### config.mk
export PLATFORM = ihp-sg13g2
export DESIGN_NAME = fc_pool_relu
export DESIGN_NICKNAME = d
export VERILOG_FILES = /design/src/rtl/fc_pool_relu.sv
export SDC_FILE = /design/constraint.sdc
export NUM_CORES = 2
export LEC_CHECK = 0
export ABC_AREA = 1
export BUFFER_PORTS_ARGS = -buffer_cell sg13g2_buf_4
export CAP_MARGIN = 20
export CORE_ASPECT_RATIO = 1.2
export CORE_UTILIZATION = 60
export CTS_BUF_LIST = sg13g2_buf_8
export CTS_CLUSTER_DIAMETER = 120
export DETAILED_ROUTE_END_ITERATION = 12
export GPL_TIMING_DRIVEN = 0
export MAX_ROUTING_LAYER = Metal4
export PLACE_DENSITY = 0.87
export SYNTH_ARGS = -nofsm -noshare
export SYNTH_HDL_FRONTEND = slang
export SYNTH_SLANG_ARGS = --single-unit
### constraint.sdc
create_clock -name clk_i -period 4.9 [get_ports clk_i]
set_input_delay 0.98 -clock clk_i [delete_from_list [all_inputs] [get_ports clk_i]]
set_output_delay 0.98 -clock clk_i [all_outputs]
set_load 0.005 [all_outputs]
### src/rtl/fc_pool_relu.sv
// fc_pool_relu: single-cycle ReLU / 2x2 max-pool / 4x2 fully-connected unit with registered output.
// Define FCPR_FC_SAT_EN to saturate FC results to 16 bits instead of wrapping.
module fc_pool_relu #(
  parameter int BITWIDTH       = 32,
  parameter int MP_BITWIDTH    = 8,
  parameter int FC_INPUT_SIZE  = 4,
  parameter int FC_OUTPUT_SIZE = 2
) (
  input  logic                                              clk_i,
  input  logic                                              rst_n_i,
  input  logic                                              valid_i,
  input  logic [3:0]                                        op_i,
  input  logic [31:0]                                       data1_i,
  input  logic [31:0]                                       data2_i,
  input  logic [MP_BITWIDTH*FC_INPUT_SIZE*FC_OUTPUT_SIZE-1:0] weight_i,
  output logic                                              valid_o,
  output logic [31:0]                                       data_o
);
  localparam logic [3:0] OP_RELU = 4'b0111;
  localparam logic [3:0] OP_MAX  = 4'b1000;
  localparam logic [3:0] OP_FC   = 4'b1001;
  localparam int ACC_W = 2*MP_BITWIDTH + $clog2(FC_INPUT_SIZE+1) + 1;
  logic        valid_q, valid_d;
  logic [31:0] data_q, data_d;
  logic [31:0] relu, mp, fc, res;
  logic signed [MP_BITWIDTH-1:0]   mx;
  logic signed [2*MP_BITWIDTH-1:0] p;
  logic signed [ACC_W-1:0]         acc;
  logic                            unused;
  assign unused = ^data2_i[15:0];
  always_comb begin
    relu = data1_i[BITWIDTH-1] ? 32'h0 : data1_i;
    mx = data1_i[MP_BITWIDTH-1:0];
    for (int k = 1; k < 4; k++)
      mx = ($signed(data1_i[MP_BITWIDTH*k +: MP_BITWIDTH]) > mx) ? data1_i[MP_BITWIDTH*k +: MP_BITWIDTH] : mx;
    mp = {{(32-MP_BITWIDTH){1'b0}}, mx};
    fc = '0;
    acc = '0;
    p = '0;
    for (int j = 0; j < FC_OUTPUT_SIZE; j++) begin
      acc = ACC_W'($signed(data2_i[16+MP_BITWIDTH*j +: MP_BITWIDTH]));
      for (int i = 0; i < FC_INPUT_SIZE; i++) begin
        p = $signed(data1_i[MP_BITWIDTH*i +: MP_BITWIDTH]) *
            $signed(weight_i[MP_BITWIDTH*(FC_INPUT_SIZE*j+i) +: MP_BITWIDTH]);
        acc = acc + ACC_W'(p);
      end
`ifdef FCPR_FC_SAT_EN
      fc[16*j +: 16] = (acc > 32767) ? 16'h7FFF : (acc < -32768) ? 16'h8000 : acc[15:0];
`else
      fc[16*j +: 16] = acc[15:0];
`endif
    end
    res = (op_i == OP_RELU) ? relu :
          (op_i == OP_MAX)  ? mp   :
          (op_i == OP_FC)   ? fc   : data1_i;
    valid_d = valid_i;
    data_d  = valid_i ? res : data_q;
  end
  always_ff @(posedge clk_i) begin
    if (!rst_n_i) begin
      valid_q <= 1'b0;
      data_q  <= 32'h0;
    end else begin
      valid_q <= valid_d;
      data_q  <= data_d;
    end
  end
  assign valid_o = valid_q;
  assign data_o  = data_q;
endmodule

======== Yosys cells after proc, flatten, opt, wreduce, memory -nomap -nowiden ========
Index checks and enable logic that the tools add are counted.
operators by class
  $lt $le $gt $ge ......................... 3
  equality and inequality tests ........... 3
  $add $sub $neg .......................... 8
  mux-type cells .......................... 7
  $mul .................................... 8
operator list
  cell                number
  $mul 8x8->16        8
  $add 16x16->16      6
  $mux 32             3
  $add 8x16->16       2
  $mux 31             1
  $gt 8x8->1          3
  $mux 8              3
  $eq 4x4->1 const B  2
  $eq 4x3->1 const B  1
word-level totals
  output and inout bits ................... 33
  bits of input ports ..................... 135
  register bits after elaboration ......... 33

======== Longest topological paths before layout ========
  depth after elaboration ................. 8
  gate-level depth with buffers ........... 52
  mapped depth without buffers ............ 49

======== Worst setup path after synthesis ========
No wires, ideal clock.
  path kind ............................... input -> register
  start ................................... in data1_i[5]
  end ..................................... reg data_q[15], in the netlist data_o[15]
  stages .................................. 31
  setup slack ............................. 0.562 ns
  arrival time ............................ 4.216 ns
  data required time ...................... 4.778 ns
  path through ............................ buf_4 buf_16 buf_8 nand2_1 xnor2_1 xnor2_1 xnor2_1 xnor2_1 xor2_1 xor2_1 xor2_1 xor2_1 xor2_1 xor2_1 xor2_1 xor2_1 xor2_1 xor2_1 xnor2_1 xnor2_1 nand2b_1 inv_1 nor2b_1 nand3_1 nand2_2 nand3_1 nand2_2 nand2_2 nand3_1 nand3_1 a21oi_2
on the way
  longest elaborated chain between the ends .. 8
ends and longest elaborated chain
  what                         line  RTL
  start: declaration           13    input logic [31:0] data1_i,
  $mul 8x8->16                 43    p = $signed(data1_i[MP_BITWIDTH*i +: MP_BITWIDTH]) *
  $add 8x16->16                45    acc = acc + ACC_W'(p);
  $add 16x16->16 (3 in a row)  45
  $mux 32                      55    (op_i == OP_FC) ? fc : data1_i;
  $mux 32                      54    (op_i == OP_MAX) ? mp :
  $mux 32                      53    res = (op_i == OP_RELU) ? relu :
  end signal: assignment       65    data_q <= data_d;
  end: declaration             24    logic [31:0] data_q, data_d;
Every way passes these cells.
A chain may end at the register's enable or synchronous reset.

======== Worst setup path in the final report ========
  start ................................... in data1_i[25]
  end ..................................... reg data_q[15], in the netlist data_o[15]
on the way
  longest elaborated chain between the ends .. 5
ends and longest elaborated chain
  what            line
  $mul 8x8->16    43
  $add 16x16->16  45
  $mux 32         55
  $mux 32         54
  $mux 32         53
Every way passes these cells.

==> impl.org <==
** Synth
- Yosys reg bits :: 33
- In this run, distinct cell masters in the synthesized netlist total 34.
- For this run, the number of Yosys warnings is 1.
- Number of instances in the synthesized netlist :: 4835
- Per-instance average area after synthesis :: 10.17 µm²
- The mapped netlist covers 49170 µm².
- Sequential elements use 3.288% of the synthesized area.

** Min path
- Hold Path Class :: reg2reg
- Endpoint of the worst hold path :: data_o[26]
- Number of cells traversed by the worst hold path :: 2
- The startpoint identified for the worst hold timing path is data_o[26].

** Cells and area
- Across the whole layout, storage elements account for 1617 µm².
- In the layout the commonest cells are sg13g2_nand2_1, sg13g2_xnor2_1, sg13g2_inv_1, sg13g2_xor2_1, sg13g2_a21oi_1.
- Number of nets in the finished design :: 5471
- Most frequent standard cell in the layout excluding fill and tap cells :: sg13g2_nand2_1
- Area added between synthesis and finish :: 10.65%
- # diodes :: 0
- After routing the design area is 54410 µm².
- Counting the fill cells in the layout gives 4150.
- Multi-input gate area :: 41110 µm²
- Once layout is complete, the cells apart from fillers number 5341.
- Share of layout cells above drive strength 1 :: 9.961%

** Floorplanning
- The die is 348.6 µm tall.
- During tapcell insertion the tool placed 0 well taps.
- The die covers 103300 µm².
- Initial core utilization :: 60.86%
- Die Wd :: 296.3 µm
- The initialized floorplan defines 82 standard-cell rows.
- Core Footprint :: 80790 µm²
- I/O pins :: 168

** CTS
- The number of hold buffers added after CTS was 0.
- After clock tree synthesis, the clock-pin slew on the worst setup and hold paths is 30 ps.
- For this design, the sink count on the clock tree is 33.
- Number of levels the H-tree was split into :: 3
- CTS max path bufs :: 2
- TritonCTS created 9 clock buffers.
- Clock tree synthesis selected as its root buffer the cell sg13g2_buf_8.
- TritonCTS built the clock tree.
- For the worst-skew pair, the clock arrives at the later sink with an insertion delay of 170 ps.

** Route
- The final layout contains routed wiring with a total length of 135200 µm.
- The first detailed-routing pass ran for 5 iterations.
- Routed length on Metal3 :: 54680 µm
- Via count normalized by instance count :: 6.186
- WL Metal4 :: 22340 µm
- DRC :: 0
- The detail route stage leaves a number of antenna-violating nets equal to 0.
- Starting DRT DRC Count :: 2910
- After detailed routing, the average wire length per cell comes to 25.32 µm.
- The routed layout has 33042 vias.
- Routed signal wires occupy layers up through Metal4.
- Wire length on Metal2 :: 58200 µm

** Critical path
- For flop-to-flop paths, the worst setup slack is 4350 ps.
- The worst setup path is launched from a primary input.
- In this design, the critical path's most frequently occurring cell is sg13g2_xor2_1.
- The worst register-to-register path ends at data_o[1].
- On the critical path, the stage with the largest delay is an instance of sg13g2_nand3_1.
- The worst register-to-register path begins at data_o[1].
- Crit path max fanout :: 8
- Data on the critical path arrives at its endpoint at 5500 ps.
- Worst path required time :: 4940 ps
- For this run, the slowest stage of the critical path takes 270 ps.
- The critical path in this run is classified as in2reg.
- Worst Setup End Kind :: register
- Worst Reg2Reg Path Length in Cells :: 2

** Flow run
- The tool flagged a number of max-cap violations equal to 0.

** Placement
- RD Place Congestion :: 0.6665
- Placed wire-length estimate after detailed placement :: 106700 µm
- Input and output buffers added on the ports amount to 58.
- Instance count after placement with tap cells included :: 5041
- DP Area :: 51090 µm²

** Timing
- Setup repair after global routing could not meet its margin everywhere.
- The number of pins exceeding their max-slew limit in the final report came to 0.
- Worst-case clock skew :: 0 ps
- The final critical path takes up 111.4% of the cycle.
- The max-fanout violation count was 0.
- Worst-margin pin slew :: 489.8 ps
- Min setup slack post-route :: -557.5 ps
- In this run the tightest slew margin relative to its limit is 80.47%.
- Setup-violating endpoint count in the final report :: 7
- Static timing analysis puts the maximum clock frequency at 0.1832 GHz.
- The final count of hold timing violations came to 0.
- Minimum clock period :: 5457 ps

** Run status
- Outcome :: finished with violations
- Violated checks :: setup timing

** GRT
- The via count of the first global-routing pass is 28912.
- Overall Global Routing Usage :: 21.62%
- Antenna violations before repair :: 0
- Maximum number of pins on one net before global-route repair :: 9
- The first global-routing pass estimated 191800 µm of wire.
- GR Overflow Total :: 0
## layout make-up
class	count	area share, %
sequential	33	2.971
inverter	590	6.056
clock buffer	9	0.3902
multi-input combinational	3996	75.55
timing repair buffer	461	8.260
tie	33	0.4402
buffer	212	6.259
clock inverter	7	0.07003
## flip-flops by register name, summed over array words and instances, names as in the netlist
name / count
valid_o: 1
data_o: 32
## logic make-up after synthesis
group	Yosys count	share of synthesized area [%]
other	1	0.01476
AOI/OAI and AO/OA	831	16.38
and+or+nand+nor	2065	34.26
xor gates and xnor gates	1099	32.44
buffers and inverters	805	13.58
muxes	1	0.03690
DFF	33	3.288
## synthesized netlist by cell type (all sizes together)
| library cell | n | area [µm²] |
|---|---|---|
| nand2b | 143 | 1357 |
| xnor2 | 680 | 9870 |
| buf | 214 | 3402 |
| nor3 | 24 | 217.7 |
| inv | 590 | 3260 |
| nand2 | 1004 | 7711 |
| a221oi | 4 | 58.06 |
| a21oi | 427 | 3917 |
| o21ai | 248 | 2250 |
| and2 | 112 | 1016 |
| dlygate4sd2 | 1 | 14.52 |
| mux2 | 1 | 18.14 |
| nand3 | 233 | 2114 |
| nor2 | 348 | 2555 |
| nor2b | 168 | 1539 |
| a21o | 97 | 1232 |
| tiehi | 1 | 7.258 |
| nand4 | 5 | 54.43 |
| nand3b | 7 | 88.91 |
| xor2 | 419 | 6082 |
| a22oi | 55 | 596.7 |
| or2 | 21 | 190.5 |
| dfrbpq | 33 | 1617 |
## through the flow
step | worst slack [ps] | TNS [ps] | utilization [%] | hold WS, ps
CTS | -18.90 | -18.90 | 65.51 | 313.3
finish | -557.5 | -1923 | 67.35 | 318.2
global placement | -147.4 | -267.7 | 62.19 | 297.5
detailed placement | -987.6 | -12280 | 63.24 | 305.5
floorplan | 561.8 | 0 | - | 289.2
global route | -736.7 | -3852 | 67.35 | 342.2
## how the worst max path moves through the flow
| stage | end | cells past startpoint | slack [ps] | from |
|---|---|---|---|---|
| final | data_o[15] | 36 | -560 | data1_i[25] |
| after global routing | data_o[15] | 36 | -740 | data1_i[25] |
| after CTS | data_o[15] | 34 | -20 | data1_i[27] |
| after detailed placement | data_o[15] | 39 | -990 | data1_i[1] |
| after global placement | data_o[15] | 34 | -150 | data1_i[9] |
| after floorplan | data_o[15] | 31 | 560 | data1_i[5] |
## repair_timing
item	in CTS	in global routing
setup buffers	164	131
pin swaps	84	161
resized for setup	103	104
endpoints found under the setup margin	22	20
## metal layers
metal	up-vias	global-route usage (%)
Metal3	2405	23.58
Metal5	-	-
Metal2	14638	38.17
Metal1	15999	-
Metal4	0	2.578
## worst max-delay path: cells and delay by family
kind | cells | cell delay [ps]
xor+xnor | 10 | 1790
simple gates | 12 | 1360
buf+inv | 10 | 860
compound gates | 4 | 470
Power is not shown: default switching activity piles up to over one toggle a cycle in this logic, so the estimate is an artifact.
